===== config.mk =====
export PLATFORM = asap7
export DESIGN_NAME = seg_scan_ctrl_flat
export DESIGN_NICKNAME = d
export VERILOG_FILES = /design/src/rtl/seg_scan_ctrl_if.sv /design/src/rtl/seg_scan_ctrl.sv /design/src/flat_wrapper.sv
export SDC_FILE = /design/constraint.sdc
export NUM_CORES = 1
export LEC_CHECK = 0
export BUFFER_PORTS_ARGS = -buffer_cell BUFx2_ASAP7_75t_R
export CAP_MARGIN = 20
export CORE_MARGIN = 1.5
export CORE_UTILIZATION = 30
export CORNER = TC
export CTS_BUF_LIST = BUFx2_ASAP7_75t_R
export DETAILED_ROUTE_END_ITERATION = 10
export HOLD_SLACK_MARGIN = 8.0
export SLEW_MARGIN = 20
export SYNTH_ARGS = -nofsm -noshare
export SYNTH_HDL_FRONTEND = slang
export SYNTH_SLANG_ARGS = --single-unit

===== constraint.sdc =====
# times in ps, capacitances in fF
create_clock -name clk -period 620 [get_ports clk]
set_input_delay 62 -clock clk [delete_from_list [all_inputs] [get_ports clk]]
set_output_delay 62 -clock clk [all_outputs]
set_load 0.5 [all_outputs]

===== src/rtl/seg_scan_ctrl_if.sv =====
// seg_scan_ctrl_if: load handshake between a value producer and the
// seg_scan_ctrl display controller.
//   master - producer side (drives load_valid / load_value)
//   slave  - controller side (drives load_ready)
interface seg_scan_ctrl_if #(
    parameter int VALUE_W = 14
) ();
    logic               load_valid;
    logic               load_ready;
    logic [VALUE_W-1:0] load_value;

    modport master (
        output load_valid,
        output load_value,
        input  load_ready
    );

    modport slave (
        input  load_valid,
        input  load_value,
        output load_ready
    );
endinterface


===== src/rtl/seg_scan_ctrl.sv =====
// seg_scan_ctrl: time-multiplexed seven-segment display controller.
// A binary value arrives over a valid/ready handshake. It is converted to BCD
// one bit per cycle (shift-add-3) and committed atomically to the display
// register. The committed digits are then scanned one at a time onto a shared
// downstream decoder through `digit`, with active-low enables on `an`.
// Values above 10^NUM_DIGITS-1 are shown as all nines with `overflow` set.
//
// Optional feature: define SEG_SCAN_LZB_EN to blank leading zeros.
// Digit 0 is never blanked.
module seg_scan_ctrl #(
    parameter int NUM_DIGITS = 4,
    parameter int VALUE_W    = 14,
    parameter int SCAN_DIV   = 50000
) (
    input  logic                  clk,
    input  logic                  rst,
    seg_scan_ctrl_if.slave        load_if,
    output logic [3:0]            digit,
    output logic [NUM_DIGITS-1:0] an,
    output logic                  busy,
    output logic                  overflow
);

    localparam int BCD_W = 4 * NUM_DIGITS;
    localparam int CMP_W = VALUE_W + 1;
    localparam int CNT_W = (VALUE_W > 1) ? $clog2(VALUE_W) : 1;
    localparam int PRE_W = $clog2(SCAN_DIV);
    localparam int IDX_W = (NUM_DIGITS > 1) ? $clog2(NUM_DIGITS) : 1;

    // Largest displayable value, clamped to what CMP_W bits can hold so that a
    // narrow VALUE_W simply never saturates.
    function automatic logic [CMP_W-1:0] max_display();
        longint lim;
        longint cap;
        lim = 1;
        for (int i = 0; i < NUM_DIGITS; i++) begin
            lim = lim * 10;
        end
        lim = lim - 1;
        cap = (longint'(1) << CMP_W) - 1;
        return CMP_W'((lim > cap) ? cap : lim);
    endfunction

    localparam logic [CMP_W-1:0] MAX_VAL = max_display();

    // Add 3 to every nibble that is 5 or more. The result of such a nibble is
    // at most 12, so a 4-bit add never carries out.
    function automatic logic [BCD_W-1:0] add3_nibbles(input logic [BCD_W-1:0] b);
        logic [BCD_W-1:0] r;
        r = b;
        for (int i = 0; i < NUM_DIGITS; i++) begin
            if (b[4*i +: 4] >= 4'd5) begin
                r[4*i +: 4] = b[4*i +: 4] + 4'd3;
            end
        end
        return r;
    endfunction

    typedef enum logic {
        IDLE    = 1'b0,
        CONVERT = 1'b1
    } state_t;

    state_t             state_q, state_d;
    logic [CNT_W-1:0]   cnt_q, cnt_d;
    logic [VALUE_W-1:0] shift_q, shift_d;
    logic [BCD_W-1:0]   bcd_q, bcd_d;
    logic               sat_q, sat_d;
    logic [BCD_W-1:0]   disp_q, disp_d;
    logic               ovf_q, ovf_d;
    logic [PRE_W-1:0]   presc_q, presc_d;
    logic [IDX_W-1:0]   idx_q, idx_d;

    logic               accept;
    logic               last_bit;
    logic [BCD_W-1:0]   bcd_adj;
    logic [BCD_W-1:0]   bcd_step;
    logic [NUM_DIGITS-1:0] blank;

    // FSM state register; reset aborts any conversion in flight
    always_ff @(posedge clk or posedge rst) begin
        if (rst) begin
            state_q <= IDLE;
        end else begin
            state_q <= state_d;
        end
    end

    // FSM next-state: IDLE waits for a handshake, CONVERT runs VALUE_W bits
    always_comb begin
        state_d = state_q;
        case (state_q)
            IDLE:    if (accept)   state_d = CONVERT;
            CONVERT: if (last_bit) state_d = IDLE;
            default: state_d = IDLE;
        endcase
    end

    // FSM outputs: ready only when idle, busy only while converting
    always_comb begin
        load_if.load_ready = (state_q == IDLE);
        busy               = (state_q == CONVERT);
    end

    // Handshake detection, last-bit decode and one shift-add-3 step
    always_comb begin
        accept   = load_if.load_valid && (state_q == IDLE);
        last_bit = (state_q == CONVERT) && (cnt_q == CNT_W'(VALUE_W - 1));
        bcd_adj  = add3_nibbles(bcd_q);
        bcd_step = {bcd_adj[BCD_W-2:0], shift_q[VALUE_W-1]};
    end

    // Conversion datapath next values: capture on accept, shift while converting
    always_comb begin
        shift_d = shift_q;
        bcd_d   = bcd_q;
        sat_d   = sat_q;
        cnt_d   = cnt_q;
        if (accept) begin
            shift_d = load_if.load_value;
            bcd_d   = '0;
            sat_d   = ({1'b0, load_if.load_value} > MAX_VAL);
            cnt_d   = '0;
        end else if (state_q == CONVERT) begin
            shift_d = shift_q << 1;
            bcd_d   = bcd_step;
            cnt_d   = cnt_q + CNT_W'(1);
        end
    end

    // Commit: display and overflow change together on the last conversion bit
    always_comb begin
        disp_d = disp_q;
        ovf_d  = ovf_q;
        if (last_bit) begin
            disp_d = sat_q ? {NUM_DIGITS{4'h9}} : bcd_step;
            ovf_d  = sat_q;
        end
    end

    // Conversion scratch registers need no reset; they are loaded on accept
    always_ff @(posedge clk) begin
        shift_q <= shift_d;
        bcd_q   <= bcd_d;
        sat_q   <= sat_d;
    end

    // Bit counter, committed display and overflow flag
    always_ff @(posedge clk or posedge rst) begin
        if (rst) begin
            cnt_q  <= '0;
            disp_q <= '0;
            ovf_q  <= 1'b0;
        end else begin
            cnt_q  <= cnt_d;
            disp_q <= disp_d;
            ovf_q  <= ovf_d;
        end
    end

    // Scan timing: prescaler terminal count advances the digit index
    always_comb begin
        presc_d = presc_q + PRE_W'(1);
        idx_d   = idx_q;
        if (presc_q == PRE_W'(SCAN_DIV - 1)) begin
            presc_d = '0;
            idx_d   = (idx_q == IDX_W'(NUM_DIGITS - 1)) ? '0 : idx_q + IDX_W'(1);
        end
    end

    // Scan registers run freely, independent of the conversion FSM
    always_ff @(posedge clk or posedge rst) begin
        if (rst) begin
            presc_q <= '0;
            idx_q   <= '0;
        end else begin
            presc_q <= presc_d;
            idx_q   <= idx_d;
        end
    end

`ifdef SEG_SCAN_LZB_EN
    logic upper_zero;

    // Leading-zero blanking: digit i>0 is dark when it and all above it are zero
    always_comb begin
        blank      = '0;
        upper_zero = 1'b1;
        for (int i = NUM_DIGITS - 1; i >= 1; i--) begin
            upper_zero = upper_zero && (disp_q[4*i +: 4] == 4'd0);
            blank[i]   = upper_zero;
        end
    end
`else
    // No blanking: every digit lights in its slot
    always_comb begin
        blank = '0;
    end
`endif

    // Digit mux and active-low enable for the currently scanned index
    always_comb begin
        digit = 4'd0;
        an    = '1;
        for (int i = 0; i < NUM_DIGITS; i++) begin
            if (idx_q == IDX_W'(i)) begin
                digit = disp_q[4*i +: 4];
                an[i] = blank[i];
            end
        end
    end

    assign overflow = ovf_q;

endmodule


===== src/flat_wrapper.sv =====
// flat-port wrapper written by rule: the top's interface ports become plain ports
module seg_scan_ctrl_flat 
#(
    parameter int NUM_DIGITS = 4,
    parameter int VALUE_W    = 14,
    parameter int SCAN_DIV   = 50000
)
  (clk, rst, digit, an, busy, overflow, load_if_load_valid, load_if_load_value, load_if_load_ready);
  seg_scan_ctrl_if #(.VALUE_W(VALUE_W)) load_if_i ();
  input  logic clk;
  input  logic rst;
  output logic [3:0] digit;
  output logic [NUM_DIGITS-1:0] an;
  output logic busy;
  output logic overflow;
  input wire logic [$bits(load_if_i.load_valid)-1:0] load_if_load_valid;
  input wire logic [$bits(load_if_i.load_value)-1:0] load_if_load_value;
  output wire logic [$bits(load_if_i.load_ready)-1:0] load_if_load_ready;
  assign load_if_i.load_valid = load_if_load_valid;
  assign load_if_i.load_value = load_if_load_value;
  assign load_if_load_ready = load_if_i.load_ready;
  seg_scan_ctrl #(.NUM_DIGITS(NUM_DIGITS), .VALUE_W(VALUE_W), .SCAN_DIV(SCAN_DIV)) u_core (.clk(clk), .rst(rst), .load_if(load_if_i), .digit(digit), .an(an), .busy(busy), .overflow(overflow));
endmodule

==> Yosys cells after proc, flatten, opt, wreduce, memory -nomap -nowiden <==
Index checks and enable logic that the tools add are counted.
Widths: inputs -> output; s select.
{ "totals": {"regBits": 71, "wordCells": 53, "in_bits": 17} }
{ "op_classes": {"bitwise": 1, "n_eq_ne": 5, "reduce_logical": 4, "magnitude_cmp": 5, "addsub": 7, "n_mux": 22} }
{ "ops": {"columns": ["op", "n"], "rows": [
  ["$mux 4", 9],
  ["$mux 16", 2],
  ["$mux 14", 2],
  ["$add 16x1->16 const B", 1],
  ["$eq 16x16->1 const B", 1],
  ["$ge 4x3->1 const B", 4],
  ["$gt 14x14->1 const B", 1],
  ["$add 4x2->4 const B", 3],
  ["$mux 1", 6],
  ["$add 4x1->4 const B", 1],
  ["$eq 2x2->1 const B", 2],
  ["$eq 4x4->1 const B", 1],
  ["$add 3x2->3 const B", 1],
  ["$mux 3", 1],
  ["$add 2x1->2 const B", 1],
  ["$eq 2x1->1 const B", 1],
  ["$logic_and 1x1->1", 2],
  ["$logic_not 2->1", 1],
  ["$mux 2", 1],
  ["$pmux 1 s2", 1],
  ["$reduce_bool 2->1", 1],
  ["$not 1->1", 1]
]} }

==> Longest topological paths before layout <==
Gate-level depths: netlist of run 1.
{ "logic_depth": {"word_depth": 5, "depth_mapped": 6} }

==> Worst setup path after synthesis of run 1 <==
Ideal clock, no wire load.
{ "synth_path": {"path_type": "register to register", "from": "reg u_core.presc_q[0]", "to": "reg u_core.presc_q[12]", "synth_period_minus_slack_ps": 295.1, "setup_ps": 18.9, "stages_incl_launch_ff": 5, "slack_ps": 324.9, "t_arrival_ps": 276.2, "n_path_buf": 0, "path_cell_list": "DFFASRHQNx1 OR5x1 OR5x1 OR4x1 XOR2x2"} }
{ "synth_between": {"elab_chain_cells": 2, "elab_cells_between_ends": 3, "classes_between": "add/sub: 1; eq/ne: 1; mux: 1"} }
{ "synth_rtl": {"columns": ["element", "line_no", "rtl"], "rows": [
  ["from (decl)", "seg_scan_ctrl.sv:71", "logic [PRE_W-1:0] presc_q, presc_d;"],
  ["from (signal assigned)", "seg_scan_ctrl.sv:177", "presc_q <= presc_d;"],
  ["$add 16x1->16 / $eq 16x16->1 (equally long branches)", "seg_scan_ctrl.sv:163, seg_scan_ctrl.sv:165", null],
  ["$mux 16 (*)", "seg_scan_ctrl.sv:165", "if (presc_q == PRE_W'(SCAN_DIV - 1)) begin"],
  ["named net u_core.presc_d[12]", "seg_scan_ctrl.sv:71", null]
]} }
Mark *: on every way through the listed nets, which the timed path passes. The rest lies on a longest branch.
A chain may end at the register's enable or synchronous reset.

==> Worst setup path in the final report of run 1 <==
{ "layout_path": {"from": "reg u_core.idx_q[0]", "to": "out digit[1]"} }
{ "layout_between": {"elab_chain_cells": 5, "elab_cells_between_ends": 8, "classes_between": "eq/ne: 3; mux: 4; reduce/logical: 1"} }
{ "layout_rtl": {"columns": ["element", "line_no", "rtl"], "rows": [
  ["from (decl)", "seg_scan_ctrl.sv:72", "logic [IDX_W-1:0] idx_q, idx_d;"],
  ["from (signal assigned)", "seg_scan_ctrl.sv:178", "idx_q <= idx_d;"],
  ["$logic_not 2->1", "seg_scan_ctrl.sv:206", "if (idx_q == IDX_W'(i)) begin"],
  ["$mux 4 (3 in a row)", "seg_scan_ctrl.sv:206", null],
  ["$mux 4 (*)", "seg_scan_ctrl.sv:206", null],
  ["to (decl)", "flat_wrapper.sv:12", "output logic [3:0] digit;"]
]} }
Every way passes the cells marked *; elsewhere a longest branch is shown, timed or not.

==> flow_metrics.env, run 1 <==
export IMPL_num_nets_final=415
export IMPL_layout_core_utilization_pct=34.9
export IMPL_crit_start="u_core.idx_q[0]"
export IMPL_yosys_register_bits=71
export IMPL_setup_viol_count_final=0
export IMPL_hold_buffers=0
export IMPL_cts_root_buf="BUFx2"
export IMPL_drt_pass1_iterations=4
export IMPL_p_leak_nw=41.2
export IMPL_status="complete, no violations"
export IMPL_max_freq_mhz=2670
export IMPL_detail_route_antenna_nets=0
export IMPL_crit_chain="INVx1 -> OAI21x1 -> AO21x1 -> BUFx2"
export IMPL_fin_area_sq_um=57.6
export IMPL_vias=3216
export IMPL_postCtsSetupBuffers=0
export IMPL_first_global_vias=2952
export IMPL_tns_ps=0
export IMPL_min_period_over_period_pct=60.4
export IMPL_grtUsageTotal_pct=4.24
export IMPL_placed_area_sq_um=56.5
export IMPL_diodes=0
export IMPL_ys_warn_count=1
export IMPL_dp_cells=481
export IMPL_endpoint_kind="primary output"
export IMPL_rows=47
export IMPL_synth_cells=336
export IMPL_cts_max_path_buffers=2
export IMPL_slew_headroom_pct=39.4
export IMPL_yosys_area_top_type="DFFASRHQNx1"
export IMPL_synthFlopType="DFFASRHQNx1"
export IMPL_crit_path_end="digit[1]"
export IMPL_maxSlewViolCount=0
export IMPL_yosysTopAreaCellShare_pct=29.6
export IMPL_viasPerCell=6.47
export IMPL_arrival_ps=313
export IMPL_netlist_top_cells_count="DFFASRHQNx1, NAND2x1, DFFHQNx1, OA211x2, OAI21x1"
export IMPL_fp_dieH_um=16.1
export IMPL_hpwl_um=614
export IMPL_routed_wl_um=866
export IMPL_dr_wl_m3_um=395
export IMPL_cts_resized=0
export IMPL_drv_cap=0
export IMPL_wl_per_cell_um=1.74
export IMPL_cts_tree="done"
export IMPL_fin_cells=497
export IMPL_avgSynthCellArea_sq_um=0.152
export IMPL_startpoint_type="flip-flop"
export IMPL_die_w_um=16.1
export IMPL_worstReg2RegEnd="u_core.disp_q[1]"
export IMPL_drt_m2_wl_um=385
export IMPL_max_stage_delay_ps=119
export IMPL_cts_sinks=71
export IMPL_grt_pass1_wl_um=1450
export IMPL_finalHoldViolations=0
export IMPL_synth_async_reset_ratio_pct=56.3
export IMPL_globalRouteOverflowTotal=0
export IMPL_cp_max_fo=17
export IMPL_synth_cell_types=25
export IMPL_r2r_setup_slack_ps=277
export IMPL_cp_slowest_cell="DFFASRHQNx1"
export IMPL_insertion_delay_ps=66
export IMPL_gp_congestion=0.534
export IMPL_ir_drop_v=0.00173
export IMPL_grt_max_degree=48
export IMPL_drcViolationCount=0
export IMPL_synth_area_sq_um=51.1
export IMPL_fin_skew_ps=6.52
export IMPL_crit_type="flip-flop to primary output"
export IMPL_power_density_nw_per_um2=9620
export IMPL_tightest_slew_ps=194
export IMPL_worstRegToRegCells=4
export IMPL_fillers=774
export IMPL_wl_m4_um=72
export IMPL_finalCriticalPeriod_ps=375
export IMPL_rsz0062_at_grt="no"
export IMPL_design_die_area_sq_um=258
export IMPL_cp_required_ps=558
export IMPL_port_buffers=27
export IMPL_synthTopCellsByArea="DFFASRHQNx1, DFFHQNx1, NAND2x1"
export IMPL_hold_class="input port to flip-flop"
export IMPL_drtIter0Drc=93
export IMPL_yosysSeqAreaShare_pct=47.3
export IMPL_numCtsBuffers=9
export IMPL_regToRegStartpoint="u_core.busy"
export IMPL_cts_clk_slew_worst_paths_ps=36
export IMPL_core_sq_um=165
export IMPL_drive_gt1_share_pct=28.5
export IMPL_synthMostInstantiatedCell="DFFASRHQNx1"
export IMPL_io_pins=28
export IMPL_area_growth_pct=12.7
export IMPL_htreeDepth=3
export IMPL_initial_core_util_pct=31.0
where the power goes:
group	switching [mW]	internal (mW)
combinational	0.108	0.118
clock	0.0464	0.0199
sequential	0.0559	0.206
metrics by stage:
stage / hold WS [ps] / worst slack (ps) / power [mW]
detailed placement: 51.3 / 288 / 0.496
finish: 22.5 / 245 / 0.554
floorplan: 49.6 / 325 / 0.464
global route: 12.9 / 219 / 0.580
CTS: 19.0 / 240 / 0.559
global placement: 50.4 / 294 / 0.492
how the worst min path moves through the flow:
stage	cells after the start	slack, ps	end	from
floorplan	1	50	u_core.shift_q[10]	u_core.shift_q[9]
global placement	1	50	u_core.shift_q[10]	u_core.shift_q[9]
detailed placement	1	51	u_core.shift_q[12]	u_core.shift_q[11]
CTS	2	19	u_core.shift_q[0]	load_if_load_value[0]
global route	2	13	u_core.shift_q[0]	load_if_load_value[0]
finish	2	22	u_core.shift_q[0]	load_if_load_value[0]
final cells by class:
class / instances / area, sq um / area share [%]
inverter: 17 / 0.744 / 1.29
clock buffer: 11 / 0.802 / 1.39
multi-input combinational: 229 / 24.8 / 43.1
timing repair buffer: 30 / 2.23 / 3.87
clock inverter: 5 / 0.306 / 0.531
sequential: 71 / 24.2 / 42.0
tap: 94 / 2.74 / 4.76
tie: 40 / 1.75 / 3.04
metal layers:
layer / vias to the layer above / GRT usage (%) / share of wire, %
M7: - / 0 / 0
M2: 1805 / 10.2 / 44
M5: 0 / 0.946 / 1.5
M6: 0 / 0 / 0
M4: 15 / 2.28 / 8.3
M3: 120 / 7.39 / 46
M1: 1276 / - / -
state kept, by name, summed over array words and instances, names as in the netlist:
signal / count
u_core.presc_q: 16
u_core.idx_q: 2
u_core.cnt_q: 4
u_core.overflow: 1
u_core.bcd_q: 16
u_core.sat_q: 1
u_core.busy: 1
u_core.shift_q: 14
u_core.disp_q: 16
logic make-up (layout without fill, tap and decap cells):
kind of cell    Yosys count  after routing  share of synthesized area, %
compound gates          108            108                          24.4
xor+xnor                 17             17                          5.33
buf+inv                  35             63                          4.02
flops                    71             71                          47.3
other cells               1             40                        0.0855
simple gates            104            104                          18.9
layout by cell type (no fill, tap or decap):
cell,netlist,final
INVx1,17,17
AO21x1,14,14
XOR2x2,7,7
OR3x1,21,21
AOI21x1,16,16
DFFASRHQNx1,40,40
XNOR2x2,10,10
OR5x1,5,5
TIEHIx1,1,40
AOI22x1,7,7
AND2x2,5,5
OAI22x1,8,8
INVx2,0,4
OAI21x1,24,24
NAND3x1,4,4
INVx3,0,1
OA211x2,27,27
NAND2x1,36,36
BUFx3,0,3
OR4x1,7,7
OR2x2,9,9
AND4x1,1,1
AND3x1,9,9
AO32x1,1,1
OA21x2,11,11
NOR2x1,7,7
BUFx2,18,38
DFFHQNx1,31,31
critical path: cells and delay by family, from the launching register on:
family | cells | cell delay, ps
buffers and inverters | 2 | 81
DFF | 1 | 119
AOI/OAI and AO/OA | 2 | 44
Power figures use the tool's default switching activity.
==> run 2, diff against run 1 <==
Clock period 620 ps to 360 ps, I/O delays scaled along.
==> flow_metrics.env, run 2 (synthesis gave the netlist of run 1 again) <==
export IMPL_tns_ps=0
export IMPL_postCtsSetupBuffers=0
export IMPL_cts_clk_slew_worst_paths_ps=32
export IMPL_globalRouteOverflowTotal=0
export IMPL_design_die_area_sq_um=258
export IMPL_worstHoldStart="load_if_load_value[0]"
export IMPL_tightest_slew_ps=152
export IMPL_power_density_nw_per_um2=16200
export IMPL_register_area_sq_um=24.2
export IMPL_cts_resized=0
export IMPL_multiInputGateArea_sq_um=24.8
export IMPL_htreeDepth=3
export IMPL_status="complete, no violations"
export IMPL_max_freq_mhz=2990
export IMPL_insertion_delay_ps=65
export IMPL_fillers=767
export IMPL_cts_root_buf="BUFx2"
export IMPL_slew_headroom_pct=52.4
export IMPL_arrival_ps=298
export IMPL_rsz0062_at_grt="no"
export IMPL_largest_registers="u_core.bcd_q (16), u_core.disp_q (16), u_core.presc_q (16)"
export IMPL_setup_ws_ps=25.7
export IMPL_finalHoldViolations=0
export IMPL_area_growth_pct=15.4
export IMPL_maxSlewViolCount=0
export IMPL_die_w_um=16.1
export IMPL_setup_viol_count_final=0
export IMPL_hpwl_um=617
export IMPL_p_total_mw=0.957
export IMPL_hold_end="u_core.shift_q[0]"
export IMPL_worstReg2RegEnd="u_core.presc_q[12]"
export IMPL_viasPerCell=6.55
export IMPL_diodes=0
export IMPL_ir_drop_v=0.00313
export IMPL_routed_wl_um=879
export IMPL_preCtsSetupSlack_ps=51.2
export IMPL_cp_max_fo=37
export IMPL_num_nets_final=434
export IMPL_fin_cells=516
export IMPL_rows=47
export IMPL_port_buffers=27
export IMPL_vias=3380
export IMPL_r2r_setup_slack_ps=46
export IMPL_detail_route_antenna_nets=0
export IMPL_cts_sinks=71
export IMPL_fin_skew_ps=6.64
export IMPL_endpoint_kind="primary output"
export IMPL_fp_dieH_um=16.1
export IMPL_crit_type="flip-flop to primary output"
export IMPL_cp_required_ps=324
export IMPL_p_leak_nw=42.8
export IMPL_first_global_vias=3115
export IMPL_final_cell_mix="BUFx2, DFFASRHQNx1, TIEHIx1"
export IMPL_cts_max_path_buffers=2
export IMPL_io_pins=28
export IMPL_dp_cells=485
export IMPL_grtUsageTotal_pct=4.23
export IMPL_numCtsBuffers=9
export IMPL_cts_tree="done"
export IMPL_finalCriticalPeriod_ps=334
export IMPL_min_period_over_period_pct=92.9
export IMPL_core_sq_um=165
export IMPL_startpoint_type="flip-flop"
export IMPL_holdPathStages=3
export IMPL_drv_cap=0
export IMPL_wl_per_cell_um=1.70
export IMPL_layout_commonest_cell="BUFx2"
export IMPL_drt_pass1_iterations=4
export IMPL_regToRegStartpoint="u_core.presc_q[0]"
export IMPL_grt_max_degree=41
export IMPL_drive_gt1_share_pct=31.5
export IMPL_drtIter0Drc=99
export IMPL_drcViolationCount=0
export IMPL_hold_class="input port to flip-flop"
export IMPL_gp_congestion=0.539
export IMPL_grt_pass1_wl_um=1460
export IMPL_worstRegToRegCells=4
export IMPL_initial_core_util_pct=31.0
[run 2: cell count changes in the layout (fill, tap and decap cells not counted), sizes merged]
cell,change
BUF,+18
INV,+1
[run 2: worst max-delay path by stage]
stage	startpoint	to	slack (ps)	depth (start not counted)
final	u_core.busy	busy	26	4
after global placement	u_core.presc_q[0]	u_core.presc_q[12]	56	4
after global routing	u_core.busy	busy	5	4
after CTS	u_core.busy	busy	26	4
after detailed placement	u_core.presc_q[0]	u_core.presc_q[12]	51	4
after floorplan	u_core.presc_q[0]	u_core.presc_q[12]	65	4
[run 2: cell type report]
type,count,area share [%]
Tie cell,40,2.96
Multi-Input combinational cell,229,42.1
Clock inverter,6,0.568
Sequential cell,71,41.0
Clock buffer,10,1.24
Tap cell,94,4.64
Timing Repair Buffer,49,6.23
Inverter,17,1.26
[run 2: timing repair]
item / in CTS / in global routing
setup endpoints to repair: 0 / 0
endpoints found under the hold margin: 16 / 0
hold buffers: 15 / 0
[run 2: critical path, stage by stage (launching register included)]
cell         delay, ps
DFFASRHQNx1         64
BUFx3               62
INVx1               25
BUFx3               42
BUFx2               32
[run 2: report_power, final]
part / internal (mW) / switching [mW]
clock network: 0.0317 / 0.0785
registers: 0.355 / 0.0934
logic: 0.206 / 0.192
total: 0.593 / 0.364
[run 2: per-stage QoR]
step / area [sq um] / hold slack, ps / utilization (%)
6_report: 59.0 / 17.6 / 35.7
5_1_grt: 59.0 / 10.7 / 35.7
4_1_cts: 59.0 / 15.2 / 35.7
3_5_place_dp: 56.9 / 50.8 / 34.4
3_3_place_gp: 56.9 / 50.6 / 34.4
2_1_floorplan: 52.9 / 49.6 / -
[run 2: layer usage]
metal  part of all wire [%]  track usage [%]  routed length (um)  vias up
M3                       48             7.94                 421      139
M1                        -                -                   -     1314
M4                      7.5             1.92                  66       13
M6                        0                0                   0        0
M7                        0                0                   0        -
M5                      1.4             1.07                  12        0
M2                       43             9.79                 379     1914
